==> config.mk <==
export PLATFORM = ihp-sg13g2
export DESIGN_NAME = ofdm_tx_map
export DESIGN_NICKNAME = d
export VERILOG_FILES = /design/src/rtl/ofdm_tx_map.sv
export SDC_FILE = /design/constraint.sdc
export NUM_CORES = 1
export LEC_CHECK = 0
export BUFFER_PORTS_ARGS = -buffer_cell sg13g2_buf_2
export CAP_MARGIN = 20
export CORE_ASPECT_RATIO = 1.1
export CORE_UTILIZATION = 55
export CTS_CLUSTER_DIAMETER = 80
export DETAILED_ROUTE_END_ITERATION = 16
export GPL_TIMING_DRIVEN = 0
export PLACE_DENSITY = 0.81
export SYNTH_ARGS = -nofsm -noshare
export SYNTH_HDL_FRONTEND = slang
export SYNTH_SLANG_ARGS = --single-unit
==> constraint.sdc <==
create_clock -name clk -period 1.5 [get_ports clk]
set_clock_uncertainty 0.05 [all_clocks]
set_input_delay 0.225 -clock clk [delete_from_list [all_inputs] [get_ports clk]]
set_output_delay 0.225 -clock clk [all_outputs]
set_load 0.05 [all_outputs]
==> src/rtl/ofdm_tx_map.sv <==
// ofdm_tx_map: QPSK/pilot mapper that writes one 1024-bin Hermitian-symmetric
// OFDM symbol into the FFT BSRAM, one bin per cycle, ready for an IFFT pass.
module ofdm_tx_map #(
  parameter int                 DATA_BIN0 = 8,
  parameter int                 PILOT_BIN = 4,
  parameter logic signed [15:0] AMP       = 16'sd4096,
  parameter logic [10:0]        BASE_ADDR = 11'd0
) (
  input  logic        clk,
  input  logic        rst_n,
  input  logic        start,
  input  logic        clear,
  input  logic [95:0] data,
  output logic        busy,
  output logic        finish,
  output logic        oce,
  output logic        ce,
  output logic        wre,
  output logic [10:0] ad,
  output logic [31:0] din
);

  typedef enum logic [1:0] {IDLE, WRITE, DONE} state_t;

  state_t             state, state_n;
  logic [9:0]         k, k_n;
  logic [95:0]        data_q, data_n;
  logic               busy_n, finish_n, ce_n, wre_n;
  logic [10:0]        ad_n;
  logic [31:0]        din_n;

  logic signed [15:0] amp_pos, amp_neg;
  logic signed [15:0] bin_re, bin_im;
  logic [6:0]         bit_idx;
  int                 kk;

  assign oce     = 1'b0;
  assign amp_pos = AMP;
  assign amp_neg = -AMP;

  // Frequency-domain value of bin k: pilot and its conjugate, data carriers
  // and their conjugate mirror; DC, Nyquist and unused bins are zero.
  always_comb begin
    bin_re  = '0;
    bin_im  = '0;
    bit_idx = '0;
    kk      = int'(k);
    if (kk == PILOT_BIN || kk == 1024 - PILOT_BIN) begin
      bin_re = amp_pos;
    end else if (kk >= DATA_BIN0 && kk <= DATA_BIN0 + 47) begin
      bit_idx = 7'(2 * (kk - DATA_BIN0));
      bin_re  = data_q[bit_idx]         ? amp_neg : amp_pos;
      bin_im  = data_q[bit_idx + 7'd1]  ? amp_neg : amp_pos;
    end else if (kk >= 1024 - DATA_BIN0 - 47 && kk <= 1024 - DATA_BIN0) begin
      bit_idx = 7'(2 * (1024 - DATA_BIN0 - kk));
      bin_re  = data_q[bit_idx]         ? amp_neg : amp_pos;
      bin_im  = data_q[bit_idx + 7'd1]  ? amp_pos : amp_neg;
    end
  end

  // Next-state and next-output logic; clear overrides everything else.
  always_comb begin
    state_n  = state;
    k_n      = k;
    data_n   = data_q;
    busy_n   = busy;
    finish_n = 1'b0;
    ce_n     = 1'b0;
    wre_n    = 1'b0;
    ad_n     = ad;
    din_n    = din;
    case (state)
      IDLE: begin
        busy_n = 1'b0;
        if (start && !clear) begin
          data_n  = data;
          k_n     = '0;
          busy_n  = 1'b1;
          state_n = WRITE;
        end
      end
      WRITE: begin
        ce_n  = 1'b1;
        wre_n = 1'b1;
        ad_n  = BASE_ADDR + {1'b0, k};
        din_n = {bin_re, bin_im};
        k_n   = k + 10'd1;
        if (k == 10'd1023) state_n = DONE;
      end
      DONE: begin
        finish_n = 1'b1;
        busy_n   = 1'b0;
        state_n  = IDLE;
      end
      default: state_n = IDLE;
    endcase
    if (clear) begin
      state_n  = IDLE;
      ce_n     = 1'b0;
      wre_n    = 1'b0;
      finish_n = 1'b0;
      busy_n   = 1'b0;
    end
  end

  // State and registered BSRAM-side outputs.
  always_ff @(posedge clk or negedge rst_n) begin
    if (!rst_n) begin
      state  <= IDLE;
      k      <= '0;
      data_q <= '0;
      busy   <= 1'b0;
      finish <= 1'b0;
      ce     <= 1'b0;
      wre    <= 1'b0;
      ad     <= '0;
      din    <= '0;
    end else begin
      state  <= state_n;
      k      <= k_n;
      data_q <= data_n;
      busy   <= busy_n;
      finish <= finish_n;
      ce     <= ce_n;
      wre    <= wre_n;
      ad     <= ad_n;
      din    <= din_n;
    end
  end

endmodule

==> ihp-sg13g2_excerpts/config.mk <==
# From ihp-sg13g2/config.mk (excerpt)
# The design's config.mk overrides what is set with ?=.
export DONT_USE_CELLS += \
sg13g2_lgcp_1 \
sg13g2_sighold \
sg13g2_slgcp_1 \
sg13g2_dfrbp_2
export CORE_MARGIN ?= 17.5
export PLACE_DENSITY ?= 0.65
export MIN_ROUTING_LAYER    ?= Metal2
export MAX_ROUTING_LAYER    ?= Metal5
==> ihp-sg13g2_excerpts/tech.lef <==
# From ihp-sg13g2/lef/sg13g2_tech.lef (excerpt)
LAYER Metal2
  TYPE ROUTING ;
  DIRECTION VERTICAL ;
  PITCH 0.48 ;
  WIDTH 0.20 ;
END Metal2
LAYER Metal3
  TYPE ROUTING ;
  DIRECTION HORIZONTAL ;
  PITCH 0.42 ;
  WIDTH 0.20 ;
END Metal3
LAYER Metal4
  TYPE ROUTING ;
  DIRECTION VERTICAL ;
  PITCH 0.48 ;
  WIDTH 0.20 ;
END Metal4
LAYER Metal5
  TYPE ROUTING ;
  DIRECTION HORIZONTAL ;
  PITCH 0.42 ;
  WIDTH 0.20 ;
END Metal5
# From ihp-sg13g2/lef/sg13g2_stdcell.lef (excerpt)
SITE CoreSite
  CLASS CORE ;
  SIZE 0.48 BY 3.78 ;
END CoreSite
==> ihp-sg13g2_excerpts/setRC.tcl <==
# From ihp-sg13g2/setRC.tcl (excerpt)
# kohm/um and pF/um, for estimates until the routed wires are extracted.
set_layer_rc -layer Metal2 -resistance 2.53519E-03 -capacitance 1.69121E-04
set_layer_rc -layer Metal3 -resistance 1.54329E-03 -capacitance 1.82832E-04
set_layer_rc -layer Metal4 -resistance 6.31424E-04 -capacitance 1.66454E-04
set_layer_rc -layer Metal5 -resistance 6.84051E-04 -capacitance 8.57431E-05
set_wire_rc -signal -resistance 2.07259E-03 -capacitance 1.73072E-04
set_wire_rc -clock -resistance 2.48603E-03 -capacitance 1.44812E-04
==> ihp-sg13g2_excerpts/cells.lib <==
/* Excerpt of the cell library that the flow read, with its values unchanged. Cells: for some kinds
   of gate, the type with the most total area after synthesis of the first run. It also covers part
   of the worst setup path after synthesis of the first run. Delay tables are given for some arcs of
   that path, cut to the rows and columns near its slews and loads. Of an arc's conditions, only
   those that set its delay on the path are kept. The other tables are samples, cut to their first
   index points. Other cells, attributes and tables are omitted. */
/* ihp-sg13g2/lib/sg13g2_stdcell_typ_1p20V_25C.lib */
library (sg13g2_stdcell_typ_1p20V_25C) {
  delay_model : table_lookup;
  capacitive_load_unit (1,pf);
  leakage_power_unit : "1pW";
  time_unit : "1ns";
  voltage_unit : "1V";
  nom_temperature : 25;
  nom_voltage : 1.2;
  operating_conditions (sg13g2_stdcell_typ_1p20V_25C) {
    process : 1;
    temperature : 25;
    voltage : 1.2;
  }
  power_lut_template (POWER_7x7ds1) {
    variable_1 : input_transition_time;
    variable_2 : total_output_net_capacitance;
  }
  lu_table_template (TIMING_DELAY_7x7ds1) {
    variable_1 : input_net_transition;
    variable_2 : total_output_net_capacitance;
  }
  power_lut_template (passive_POWER_7x1ds1) {
    variable_1 : input_transition_time;
  }
  cell (sg13g2_a21oi_2) {
    area : 14.5152;
    pin (Y) {
      direction : "output";
      function : "!((A1*A2)+B1)";
      max_capacitance : 0.6;
      timing () {
        related_pin : "A1";
        timing_sense : negative_unate;
        timing_type : combinational;
        cell_fall (TIMING_DELAY_7x7ds1) {
          index_1 ("0.0186, 0.0966");
          index_2 ("0.001, 0.0468");
          values ( \
            "0.0360945, 0.133629", \
            "0.0637239, 0.17566" \
          );
        }
      }
    }
    pin (A1) {
      direction : "input";
      capacitance : 0.00581304;
    }
    pin (A2) {
      direction : "input";
      capacitance : 0.00608028;
    }
    pin (B1) {
      direction : "input";
      capacitance : 0.00564011;
    }
  }
  cell (sg13g2_buf_1) {
    area : 7.2576;
    cell_leakage_power : 110.317;
    pin (X) {
      direction : "output";
      function : "A";
      max_capacitance : 0.3;
    }
    pin (A) {
      direction : "input";
      capacitance : 0.00226339;
    }
  }
  cell (sg13g2_buf_16) {
    area : 45.36;
    pin (X) {
      direction : "output";
      function : "A";
      max_capacitance : 4.8;
      timing () {
        related_pin : "A";
        timing_sense : positive_unate;
        timing_type : combinational;
        cell_fall (TIMING_DELAY_7x7ds1) {
          index_1 ("0.0186, 0.0966, 0.174");
          index_2 ("0.001, 0.3744, 0.624");
          values ( \
            "0.0631229, 0.12956, 0.165312", \
            "0.100157, 0.167888, 0.203552", \
            "0.124746, 0.194519, 0.230303" \
          );
        }
      }
    }
    pin (A) {
      direction : "input";
      capacitance : 0.0170499;
    }
  }
  cell (sg13g2_dfrbpq_1) {
    area : 48.9888;
    cell_leakage_power : 510.516;
    pin (Q) {
      direction : "output";
      function : "IQ";
      max_capacitance : 0.3;
      timing () {
        related_pin : "CLK";
        timing_sense : non_unate;
        timing_type : rising_edge;
        cell_fall (TIMING_DELAY_7x7ds1) {
          index_1 ("0.0186, 0.0966, 0.174");
          index_2 ("0.001, 0.0234, 0.039");
          values ( \
            "0.154285, 0.209118, 0.243731", \
            "0.191894, 0.246853, 0.281603", \
            "0.217177, 0.272107, 0.306819" \
          );
        }
      }
    }
    pin (CLK) {
      direction : "input";
      capacitance : 0.00276968;
      internal_power () {
        rise_power (passive_POWER_7x1ds1) {
          index_1 ("0.0186, 0.0966, 0.174");
          values ( \
            "0.0110468, 0.0106605, 0.0106869" \
          );
        }
      }
    }
    pin (D) {
      direction : "input";
      capacitance : 0.00141962;
    }
    pin (RESET_B) {
      direction : "input";
      capacitance : 0.00508666;
    }
    ff (IQ,IQN) {
      clear : "RESET_B'";
      clocked_on : "CLK";
      next_state : "D";
    }
  }
  cell (sg13g2_mux2_1) {
    area : 18.144;
    cell_leakage_power : 246.339;
    pin (X) {
      direction : "output";
      function : "(!S*A0)+(S*A1)";
      max_capacitance : 0.3;
      internal_power () {
        related_pin : "S";
        rise_power (POWER_7x7ds1) {
          index_1 ("0.0186, 0.0966");
          index_2 ("0.001, 0.0234, 0.039");
          values ( \
            "0.00907677, 0.00945737, 0.00948487", \
            "0.00898543, 0.00934673, 0.00940513" \
          );
        }
      }
    }
    pin (A0) {
      direction : "input";
      capacitance : 0.00278055;
    }
    pin (A1) {
      direction : "input";
      capacitance : 0.00288461;
    }
    pin (S) {
      direction : "input";
      capacitance : 0.00505031;
    }
  }
  cell (sg13g2_mux4_1) {
    area : 38.1024;
    pin (X) {
      direction : "output";
      function : "(A0*(!S0*!S1))+(A1*(S0*!S1))+(A2*(!S0*S1))+(A3*(S0*S1))";
      max_capacitance : 0.3;
      timing () {
        related_pin : "S1";
        timing_sense : negative_unate;
        timing_type : combinational;
        when : "(A0 * !A2 * !S0)";
        cell_fall (TIMING_DELAY_7x7ds1) {
          index_1 ("0.0186, 0.0966, 0.174, 0.3294");
          index_2 ("0.001, 0.0234");
          values ( \
            "0.10757, 0.187725", \
            "0.14176, 0.220658", \
            "0.163474, 0.241906", \
            "0.193493, 0.271724" \
          );
        }
      }
    }
    pin (A0) {
      direction : "input";
      capacitance : 0.0027824;
    }
    pin (A1) {
      direction : "input";
      capacitance : 0.00275974;
    }
    pin (A2) {
      direction : "input";
      capacitance : 0.00278105;
    }
    pin (A3) {
      direction : "input";
      capacitance : 0.00284281;
    }
    pin (S0) {
      direction : "input";
      capacitance : 0.00824878;
    }
    pin (S1) {
      direction : "input";
      capacitance : 0.00501805;
    }
  }
  cell (sg13g2_nand2_1) {
    area : 7.2576;
    cell_leakage_power : 81.2456;
    pin (Y) {
      direction : "output";
      function : "!(A*B)";
      max_capacitance : 0.3;
    }
    pin (A) {
      direction : "input";
      capacitance : 0.00288593;
    }
    pin (B) {
      direction : "input";
      capacitance : 0.00297812;
    }
  }
  cell (sg13g2_nand3_1) {
    area : 9.072;
    pin (Y) {
      direction : "output";
      function : "!(A*B*C)";
      max_capacitance : 0.3;
      timing () {
        related_pin : "B";
        timing_sense : negative_unate;
        timing_type : combinational;
        cell_rise (TIMING_DELAY_7x7ds1) {
          index_1 ("0.0186, 0.0966");
          index_2 ("0.001, 0.0234");
          values ( \
            "0.0295372, 0.0930953", \
            "0.057047, 0.136423" \
          );
        }
      }
    }
    pin (A) {
      direction : "input";
      capacitance : 0.00287977;
    }
    pin (B) {
      direction : "input";
      capacitance : 0.00300949;
    }
    pin (C) {
      direction : "input";
      capacitance : 0.00297917;
    }
  }
  cell (sg13g2_nor3_2) {
    area : 16.3296;
    pin (Y) {
      direction : "output";
      function : "!(A+B+C)";
      max_capacitance : 0.6;
      timing () {
        related_pin : "A";
        timing_sense : negative_unate;
        timing_type : combinational;
        cell_rise (TIMING_DELAY_7x7ds1) {
          index_1 ("0.0186, 0.0966");
          index_2 ("0.001, 0.0468");
          values ( \
            "0.0698204, 0.274513", \
            "0.0948904, 0.301871" \
          );
        }
      }
    }
    pin (A) {
      direction : "input";
      capacitance : 0.00575969;
    }
    pin (B) {
      direction : "input";
      capacitance : 0.0057518;
    }
    pin (C) {
      direction : "input";
      capacitance : 0.00557185;
    }
  }
  cell (sg13g2_o21ai_1) {
    area : 9.072;
    cell_leakage_power : 126.64;
    pin (Y) {
      direction : "output";
      function : "!((A1+A2)*B1)";
      max_capacitance : 0.3;
    }
    pin (A1) {
      direction : "input";
      capacitance : 0.00337155;
    }
    pin (A2) {
      direction : "input";
      capacitance : 0.0033406;
    }
    pin (B1) {
      direction : "input";
      capacitance : 0.00320963;
    }
  }
  cell (sg13g2_xnor2_1) {
    area : 14.5152;
    pin (Y) {
      direction : "output";
      function : "!(A^B)";
      max_capacitance : 0.3;
      timing () {
        related_pin : "B";
        timing_sense : non_unate;
        timing_type : combinational;
        cell_rise (TIMING_DELAY_7x7ds1) {
          index_1 ("0.0966, 0.174, 0.3294");
          index_2 ("0.001, 0.0234, 0.039");
          values ( \
            "0.0754391, 0.216223, 0.306536", \
            "0.0931871, 0.250497, 0.341779", \
            "0.117208, 0.310498, 0.410206" \
          );
        }
      }
    }
    pin (A) {
      direction : "input";
      capacitance : 0.00562179;
    }
    pin (B) {
      direction : "input";
      capacitance : 0.00508831;
    }
  }
}
* Cells and area after synthesis of the first run, for the excerpt's cell types
** Instances and area
- dfrbpq_1 :: count 125, area 6123.6 um2
- mux2_1 :: count 130, area 2358.7 um2
- mux4_1 :: count 27, area 1028.8 um2
- o21ai_1 :: count 48, area 435.5 um2
- buf_1 :: count 47, area 341.1 um2
- nand2_1 :: count 36, area 261.3 um2
- nand3_1 :: count 13, area 117.9 um2
- buf_16 :: count 2, area 90.7 um2
- xnor2_1 :: count 4, area 58.1 um2
- nor3_2 :: count 2, area 32.7 um2
- a21oi_2 :: count 1, area 14.5 um2
- types not in the excerpt (28) :: count 190, area 1958.8 um2
- total :: count 625, area 12821.6 um2

* Worst setup path after synthesis of the first run, arc by arc
OpenSTA, ideal clock, no wires.
** Start of the path
- Path kind :: reg-to-reg
- Launch clock arrival :: 0.0000 ns
** Arcs
- dfrbpq_1 :: timing arc CLK to Q, transitions rise to fall, slew at the input 0.0000 ns, fanout 1, output load 0.0168 pF, arc delay 0.1839 ns, arrival at the output 0.1839 ns
- buf_16 :: timing arc A to X, transitions fall to fall, slew at the input 0.0597 ns, fanout 9, output load 0.0551 pF, arc delay 0.0924 ns, arrival at the output 0.2762 ns
- nor3_2 :: timing arc A to Y, transitions fall to rise, slew at the input 0.0275 ns, fanout 4, output load 0.0146 pF, arc delay 0.1337 ns, arrival at the output 0.4100 ns
- xnor2_1 :: timing arc B to Y, transitions rise to rise, slew at the input 0.1281 ns, fanout 2, output load 0.0102 pF, arc delay 0.1429 ns, arrival at the output 0.5529 ns
- mux4_1 :: timing arc S1 to X, transitions rise to fall, slew at the input 0.1266 ns, fanout 1, output load 0.0029 pF, arc delay 0.1568 ns, arrival at the output 0.7097 ns
- nand3_1 :: timing arc B to Y, transitions fall to rise, slew at the input 0.0383 ns, fanout 1, output load 0.0058 pF, arc delay 0.0508 ns, arrival at the output 0.7606 ns
- a21oi_2 :: timing arc A1 to Y, transitions rise to fall, slew at the input 0.0534 ns, fanout 1, output load 0.0030 pF, arc delay 0.0530 ns, arrival at the output 0.8136 ns
- nor4_1 :: timing arc A to Y, transitions fall to rise, slew at the input 0.0354 ns, fanout 1, output load 0.0032 pF, arc delay 0.1472 ns, arrival at the output 0.9608 ns
- a22oi_1 :: timing arc B1 to Y, transitions rise to fall, slew at the input 0.1189 ns, fanout 1, output load 0.0014 pF, arc delay 0.0717 ns, arrival at the output 1.0325 ns
** At the end point
- Arrival time :: 1.0325 ns
- Required time :: 1.3213 ns
- Slack :: 0.2888 ns

==> impl_metrics.json, run 1 <==
{
  "initial_utilization": 0.5707,
  "io_buffers": 121,
  "place.gp.congestion": 0.6366,
  "ioPinCount": 148,
  "synth-xor-area-share": 0.004528,
  "hp-start": "data[51]",
  "postRouteAntennaNets": 0,
  "area_growth_pct": 41.08,
  "powerDensity_nw_per_um2": 824.1,
  "muxShareOfSynthArea": 0.2642,
  "total_power_mw": 14.91,
  "ys_seq_elements": 125,
  "min_to": "data_q[51]",
  "nets": 1076,
  "antenna_found_initial": 0,
  "slew-limit-headroom": 0.8727,
  "synth_top_area_share": 0.4776,
  "netlist_top_cells_area": "dfrbpq_1, mux2_1, mux4_1",
  "dp_hpwl_microns": 24730,
  "r2r-end": "din[15]",
  "status": "finished, violations left",
  "grt_max_degree": 17,
  "setup_viol_count_final": 2,
  "fp.dieH_microns": 195.1,
  "clk_pin_slew_worst_paths_ns": 0.03,
  "dieArea_sq_um": 35240,
  "core-area_sq_um": 22470,
  "numCtsBuffers": 49,
  "drt_iter0_drc": 774,
  "cts_tree": "done",
  "antenna_cells": 0,
  "final_hold_viol_count": 0,
  "drv_slew": 0,
  "avgSynthCellArea_sq_um": 20.52,
  "arrival_ns": 1.83,
  "whs_path_depth": 2,
  "critical_path_class": "reg -> reg",
  "grt_setup_unrepaired": "true",
  "setup_slack_ns": -0.1530,
  "r2r_cells": 12,
  "wl_metal4_microns": 4641,
  "clock-sinks": 125,
  "crit_path_end_kind": "flop",
  "hold_slack_ns": 0.007067,
  "synthFlopType": "dfrbpq_1",
  "drv_fanout": 1,
  "dpl_cell_area_sq_um": 14560,
  "post-route-period-util": 1.102,
  "highest_layer": "Metal5",
  "tns_ns": -0.2027,
  "power.leakage_nw": 494.2,
  "drive_above_1_share": 0.2682,
  "rows": 41,
  "synth_common_cells": "mux2_1, dfrbpq_1, o21ai_1",
  "track_usage": 0.1282,
  "synth_most_common_cell": "mux2_1",
  "metal2Wirelength_microns": 17600,
  "violations": "fanout limit, setup timing",
  "ys.warnings.count": 1,
  "synth_compound_area_frac": 0.06674,
  "synth-simple-area-share": 0.1134,
  "first_global_vias": 6520,
  "syn_area_sq_um": 12820,
  "seq_area_frac_synth": 0.4776,
  "first_pass_iters": 5,
  "start_kind": "flop",
  "clk_path_buf_depth": 3,
  "routed_wl_microns": 37380,
  "synth_cells": 625,
  "timing.rr.start": "k[3]",
  "fin_crit_ns": 1.653,
  "wl_metal3_microns": 14860,
  "clock_latency_ns": 0.37,
  "vias": 7004,
  "vdd_drop_max_mv": 9.824,
  "drt_drc_violations_left": 0,
  "nWellTaps": 0,
  "clockRootBuffer": "buf_8",
  "synth_comb_area_leader": "multiplexers",
  "die_w_microns": 180.6,
  "rrSetupSlack_ns": -0.15,
  "max_freq_mhz": 605.0,
  "min_path_type": "in -> reg",
  "required_ns": 1.67,
  "ys_types": 39,
  "grt_pass1_wl_microns": 50950,
  "cp_max_fo": 8,
  "wl_per_cell_microns": 38.26,
  "cap_violations": 0,
  "synth_top_area_cell": "dfrbpq_1",
  "final_area_sq_um": 18090,
  "h-tree-depth": 5,
  "via_per_inst": 7.169,
  "worst_pin_slew_ns": 0.3192,
  "final_util": 0.8052,
  "overflow": 0
}
==> area by class of cell <==
| cell class | count | area, sq um |
|---|---|---|
| buffer | 75 | 930.8 |
| clock buffer | 49 | 1504 |
| clock inverter | 3 | 16.33 |
| fill | 676 | 4376 |
| inverter | 13 | 78.02 |
| multi-input combinational | 411 | 5842 |
| sequential | 125 | 6129 |
| tie | 26 | 188.7 |
| timing repair buffer | 275 | 3400 |
==> layout by cell type, fill, tap and decap left out, types with 3 or more instances in the layout <==
master | synthesis | final
a21oi_1 | 16 | 15
a22oi_1 | 19 | 19
and2_1 | 11 | 11
buf_1 | 47 | 91
buf_16 | 2 | 26
buf_2 | 6 | 133
buf_4 | 11 | 16
buf_8 | 9 | 53
dfrbpq_1 | 125 | 122
dfrbpq_2 | 0 | 3
dlygate4sd3_1 | 0 | 80
inv_1 | 9 | 12
inv_2 | 4 | 4
mux2_1 | 130 | 130
mux4_1 | 27 | 27
nand2_1 | 36 | 34
nand2_2 | 2 | 4
nand2b_1 | 16 | 15
nand3_1 | 13 | 13
nand4_1 | 7 | 7
nor2_1 | 33 | 27
nor2_2 | 1 | 7
nor2b_1 | 10 | 9
nor2b_2 | 2 | 3
nor3_1 | 11 | 8
nor3_2 | 2 | 5
nor4_1 | 5 | 3
nor4_2 | 1 | 3
o21ai_1 | 48 | 48
tielo | 1 | 26
xnor2_1 | 4 | 4
==> report_power, final <==
group          internal, mW  total, mW  switching, mW
combinational          2.41       4.62           2.21
clock                  3.16       4.46           1.30
sequential             5.39       5.83          0.441
==> how the worst max path moves through the flow <==
stage                     startpoint    endpoint  cells after the start
after floorplan                 k[0]     din[30]                      8
after global routing            k[3]     din[15]                     12
after CTS                       k[0]     din[30]                     11
after global placement         rst_n  data_q[79]                      1
after detailed placement        k[0]     din[30]                     11
final                           k[3]     din[15]                     12
==> sequential cells by signal, indices dropped and copies added (netlist names) <==
signal  count
din         4
data_q     96
finish      1
ad         10
state       2
busy        1
k          10
wre         1
==> layer usage <==
layer	GRT usage	up-vias
Metal5	0.0005912	-
Metal4	0.01904	58
Metal3	0.1845	617
Metal2	0.3272	3280
Metal1	-	3049
==> per-stage QoR <==
step           instances  setup slack, ns
2_1_floorplan        650           0.2888
3_3_place_gp         771          -0.4538
3_5_place_dp         834          -0.8285
4_1_cts              945         0.004582
5_1_grt              977          -0.1607
6_report             977          -0.1530
==> timing repair <==
| item | CTS | global route |
|---|---|---|
| hold buffers | 59 | 21 |
| endpoints found under the hold margin | 61 | 21 |
| setup endpoints to repair | 71 | 57 |
| setup buffers | 0 | 11 |
| resized for setup | 55 | 45 |
| pin swaps | 5 | 18 |
==> critical path: stages (launching register included) <==
cell and delay [ns]:
dfrbpq_2 0.18, buf_8 0.09, buf_8 0.08, buf_8 0.09, buf_4 0.09, buf_8 0.09, nor2_1 0.13, a22oi_1 0.13
a22oi_1 0.18, nor2_1 0.07, nor2_1 0.10, a21oi_1 0.12, a22oi_1 0.11
==> kinds of logic (layout without fill, tap and decap cells) <==
family                    after synthesis  in the layout
muxes                                 157            157
xor gates and xnor gates                4              4
DFF                                   125            125
buffers and inverters                  88            415
and+or+nand+nor                       162            162
other                                   1             26
AOI/OAI and AO/OA                      88             88
No activity file was read; power rests on OpenSTA's default activity.
==> run 2: changes to the inputs <==
- HOLD_SLACK_MARGIN: unset -> 0.03
==> run 2 against run 1 <==
  * The run still ends with fanout limit, setup timing unresolved
  * Largest cell class unchanged
  * Wire length rose by 9.3%
  * First-iteration DRC count up 19%
  * Worst hold slack better by 0.035 ns
  * Clock-buffer cell count did not move
==> impl_metrics.json, run 2 (same netlist as run 1, synthesis figures left out) <==
{
  "status": "finished, violations left",
  "violations": "fanout limit, setup timing",
  "io_buffers": 121,
  "dp.cells": 834,
  "die_w_microns": 180.6,
  "cpMaxStageDelayCell": "o21ai_1",
  "p_seq_frac": 0.389,
  "slew-limit-headroom": 0.8790,
  "p_int_mw": 10.95,
  "vias": 7239,
  "clockRootBuffer": "buf_8",
  "track_usage": 0.1377,
  "clk_path_buf_depth": 3,
  "overflow": 0,
  "clock-sinks": 125,
  "first_pass_iters": 5,
  "min_path_type": "in -> reg",
  "largest_reg_flops": 96,
  "mostFrequentLayoutCell": "buf_2",
  "crit_family": "compound AO/OA/AOI/OAI gates",
  "hold_slack_ns": 0.04189,
  "start_kind": "flop",
  "nWellTaps": 0,
  "routed_wl_microns": 40840,
  "ioPinCount": 148,
  "cp_max_fo": 8,
  "drv_slew": 0,
  "setup_viol_count_final": 3,
  "critical_path_class": "reg -> reg",
  "setup_slack_ns": -0.1727,
  "worst_pin_slew_ns": 0.3033,
  "final_cell_mix": "buf_2, mux2_1, dfrbpq_1, dlygate4sd3_1, buf_1",
  "grt_max_degree": 17,
  "postRouteAntennaNets": 0,
  "crit_buf_inv": 2,
  "final_hold_viol_count": 0,
  "dp_hpwl_microns": 24730,
  "dieArea_sq_um": 35240,
  "power.leakage_nw": 487.3,
  "initial_utilization": 0.5707,
  "antenna_cells": 0,
  "power_switching_mw": 4.104,
  "h-tree-depth": 5,
  "arrival_ns": 1.87,
  "worst_path_largest_cell_delay_ns": 0.24,
  "required_ns": 1.69,
  "place_ws_ns": -0.8285,
  "clk_pin_slew_worst_paths_ns": 0.03,
  "crit_path_end_kind": "flop",
  "grt_setup_unrepaired": "true",
  "top_register": "data_q",
  "post-route-period-util": 1.115,
  "clock_latency_ns": 0.38,
  "vdd_drop_max_mv": 13.20,
  "first_global_vias": 6869,
  "drv_fanout": 1,
  "instances_no_fill": 991,
  "grt_pass1_wl_microns": 54600,
  "fp.dieH_microns": 195.1,
  "power.share.switching": 0.2726,
  "powerDensity_nw_per_um2": 823.5,
  "cap_violations": 0,
  "fin_crit_ns": 1.673,
  "core-area_sq_um": 22470,
  "nets": 1090,
  "cp_common_cell": "o21ai_1",
  "drive_above_1_share": 0.2593,
  "drt_drc_violations_left": 0,
  "drt_iter0_drc": 920,
  "area_growth_pct": 42.59,
  "tns_ns": -0.4155,
  "clkPwrFrac": 0.297,
  "p_comb_frac": 0.314,
  "rows": 41,
  "wl_per_cell_microns": 41.21,
  "via_per_inst": 7.305,
  "cts_tree": "done",
  "place.gp.congestion": 0.6366,
  "max_freq_mhz": 597.9,
  "crit_chain": "buf_8, buf_16, nor3_2, o21ai_1, nor4_1, o21ai_1, o21ai_1, a22oi_1, a22oi_1",
  "numCtsBuffers": 49,
  "antenna_found_initial": 0,
  "top_regs": "data_q x96, ad x10, k x10"
}
[run 2: changes by cell type in the layout (fill, tap and decap cells not counted), sizes merged]
cell         previous run  this run
buf                   319       317
dlygate4sd3            80        96
[run 2: repair_timing]
item | in CTS | in global routing
setup buffers | 0 | 10
endpoints found under the setup margin | 71 | 49
resized for setup | 55 | 40
hold endpoints to repair | 99 | 0
hold buffers | 96 | 0
pin swaps | 5 | 12
[run 2: path summary, 6_finish.rpt]
path / start / to / slack [ns] / depth (start not counted)
setup reg to reg: k[2] / din[30] / -0.17 / 9
min in group asynchronous: rst_n / k[2] / 0.33 / 3
hold / removal: data[88] / data_q[88] / 0.04 / 2
hold reg to reg: din[12] / din[12] / 0.23 / 2
setup / recovery: k[2] / din[30] / -0.17 / 9
max in group asynchronous: rst_n / data_q[29] / 0.18 / 7
[run 2: per-layer routing]
layer | global-route usage | part of all wire | routed length [microns]
Metal4 | 0.02838 | 0.15 | 6189
Metal3 | 0.1894 | 0.38 | 15320
Metal2 | 0.3548 | 0.47 | 19040
Metal5 | 0.0008869 | 0.0072 | 295
[run 2: final cells by class]
cell class                      count  area, sq um
Timing Repair Buffer              290         3645
Fill cell                         654         4182
Clock inverter                      3        16.33
Inverter                           13        78.02
Tie cell                           26        188.7
Clock buffer                       49         1504
Buffer                             74        898.1
Multi-Input combinational cell    411         5828
Sequential cell                   125         6125
[run 2: stage by stage]
stage	power, mW	cell area [sq um]	utilization
2_1_floorplan	8.358	13000	-
3_3_place_gp	9.222	14100	0.6277
3_5_place_dp	9.454	14560	0.6480
4_1_cts	14.24	17890	0.7964
5_1_grt	15.41	18280	0.8138
6_report	15.06	18280	0.8138
[run 2: power groups by stage]
stage	registers, mW	clock network [mW]	logic, mW
6_report	5.86	4.48	4.72
5_1_grt	5.90	4.67	4.83
4_1_cts	5.79	4.44	4.01
3_5_place_dp	5.81	0	3.65
3_3_place_gp	5.80	0	3.43
2_1_floorplan	5.79	0	2.57
==> run 3: changes to the inputs <==
- HOLD_SLACK_MARGIN: 0.03 -> 0.06
==> run 3 against run 2 <==
  * Setup slack improved by 0.012 ns
  * The run still ends with fanout limit, setup timing unresolved
  * Final cell count increased by 1.6%
  * Largest cell class unchanged
  * Core utilization is 1.4 points higher
  * First-iteration DRC count shrank 5.4%
  * Total power up 2.5%
  * Maximum frequency up 0.69%
  * Clock power up 0.9%
  * Via count rose by 3.6%
  * Clock-buffer cell count unchanged
  * Sequential share of layout area shrank 0.52 points
  * Global-route usage up 0.080 points
==> impl_metrics.json, run 3 (same netlist as run 1, synthesis figures left out) <==
{
  "status": "finished, violations left",
  "violations": "fanout limit, setup timing",
  "slew-limit-headroom": 0.8725,
  "first_global_vias": 6940,
  "vdd_drop_max_mv": 16.62,
  "clock-sinks": 125,
  "setup_viol_count_final": 3,
  "final_cell_mix": "buf_2, mux2_1, dfrbpq_1, buf_1, dlygate4sd3_1",
  "nets": 1106,
  "drive_above_1_share": 0.2602,
  "grt_pass1_wl_microns": 54780,
  "final_hold_viol_count": 0,
  "area_growth_pct": 44.98,
  "p_seq_frac": 0.381,
  "grt_setup_unrepaired": "true",
  "dpl_cell_area_sq_um": 14560,
  "critical_path_class": "reg -> reg",
  "worst_pin_slew_ns": 0.3196,
  "mostFrequentLayoutCell": "buf_2",
  "powerDensity_nw_per_um2": 830.3,
  "arrival_ns": 1.86,
  "antenna_found_initial": 0,
  "antenna_cells": 0,
  "h-tree-depth": 5,
  "postRouteAntennaNets": 0,
  "p_int_mw": 11.16,
  "cap_violations": 0,
  "min_path_type": "in -> reg",
  "rows": 41,
  "top_register": "data_q",
  "drt_iter0_drc": 870,
  "total_power_mw": 15.44,
  "clkPwrFrac": 0.293,
  "cp_max_fo": 8,
  "core-area_sq_um": 22470,
  "clk_path_buf_depth": 3,
  "drv_fanout": 1,
  "place.gp.congestion": 0.6366,
  "hold_slack_ns": 0.1987,
  "vias": 7497,
  "clockRootBuffer": "buf_8",
  "dp_hpwl_microns": 24730,
  "cts_tree": "done",
  "fp.dieH_microns": 195.1,
  "drt_drc_violations_left": 0,
  "crit_path_end_kind": "flop",
  "setup_slack_ns": -0.1611,
  "place_ws_ns": -0.8285,
  "first_pass_iters": 6,
  "die_w_microns": 180.6,
  "final_area_sq_um": 18590,
  "power.share.switching": 0.2771,
  "io_buffers": 121,
  "overflow": 0,
  "via_per_inst": 7.445,
  "fin_crit_ns": 1.661,
  "clk_pin_slew_worst_paths_ns": 0.03,
  "p_comb_frac": 0.326,
  "wl_per_cell_microns": 43.11,
  "drv_slew": 0,
  "top_regs": "data_q x96, ad x10, k x10",
  "routed_wl_microns": 43410,
  "max_freq_mhz": 602.0,
  "start_kind": "flop",
  "grt_max_degree": 17,
  "final_util": 0.8275,
  "initial_utilization": 0.5707,
  "power_switching_mw": 4.277,
  "clock_latency_ns": 0.38,
  "numCtsBuffers": 49,
  "power.leakage_nw": 474.0,
  "required_ns": 1.70,
  "largest_reg_flops": 96,
  "nWellTaps": 0,
  "post-route-period-util": 1.107,
  "fillers": 651,
  "ioPinCount": 148,
  "dieArea_sq_um": 35240,
  "track_usage": 0.1385
}
run 3: cell types whose count changed in the layout (fill, tap and decap cells not counted), moves of 2 or more:
| cell | change |
|---|---|
| dfrbpq_1 | -3 |
| buf_1 | +11 |
| nor3_2 | -3 |
| buf_16 | +8 |
| nor2_1 | -2 |
| dfrbpq_2 | +3 |
| nor2_2 | +2 |
| nor3_1 | +3 |
| buf_2 | +3 |
| buf_8 | -7 |
run 3: cell type report:
type                    instances  area, sq um  area share
plain buffers                  73        958.0     0.05153
clock buffers                  49         1504     0.08091
clock inverters                 3        16.33   0.0008784
inverters                      13        78.02    0.004197
multi-input cells             411         5808      0.3124
flip-flops and latches        125         6131      0.3298
tie cells                      26        188.7     0.01015
repair buffers                307         3906      0.2101
run 3: path summary, 6_finish.rpt:
kind	start	to	slack, ns	cells after the start
setup reg to reg	k[2]	din[15]	-0.16	11
min in group asynchronous	rst_n	k[2]	0.35	3
hold reg to reg	ad[9]	ad[9]	0.23	2
hold / removal	start	k[8]	0.20	6
max in group asynchronous	rst_n	data_q[29]	0.15	7
setup / recovery	k[2]	din[15]	-0.16	11
run 3: repair_timing:
action	in CTS	in global routing
pin swaps	5	18
setup buffers	0	26
hold buffers	97	0
gates resized for setup	55	55
hold endpoints to repair	101	0
cloned	0	0
endpoints found under the setup margin	71	61
run 3: power groups by stage:
stage               clock, mW  sequential, mW  combinational, mW
global placement            0            5.80               3.43
floorplan                   0            5.79               2.57
finish                   4.52            5.88               5.03
detailed placement          0            5.81               3.65
CTS                      4.44            5.79               4.01
global route             4.70            5.92               5.13
run 3: critical path, stage by stage (launching register included):
cell      delay (ns)
dfrbpq_2        0.22
buf_16          0.10
buf_1           0.08
inv_2           0.12
buf_8           0.12
buf_4           0.14
a21oi_1         0.11
a22oi_1         0.16
nand4_1         0.18
nand3_1         0.10
a21oi_1         0.09
a22oi_1         0.08
run 3: per-layer routing:
metal / vias up / GRT usage / routed length (microns)
Metal1: 3104 / - / -
Metal2: 3546 / 0.3512 / 20270
Metal3: 758 / 0.1928 / 16270
Metal4: 89 / 0.03052 / 6435
Metal5: - / 0.001380 / 444
run 3: metrics by stage:
stage	std cells	setup TNS, ns
floorplan	650	0
global placement	771	-53.09
detailed placement	834	-16.85
CTS	983	0
global route	1007	-0.4257
finish	1007	-0.4233
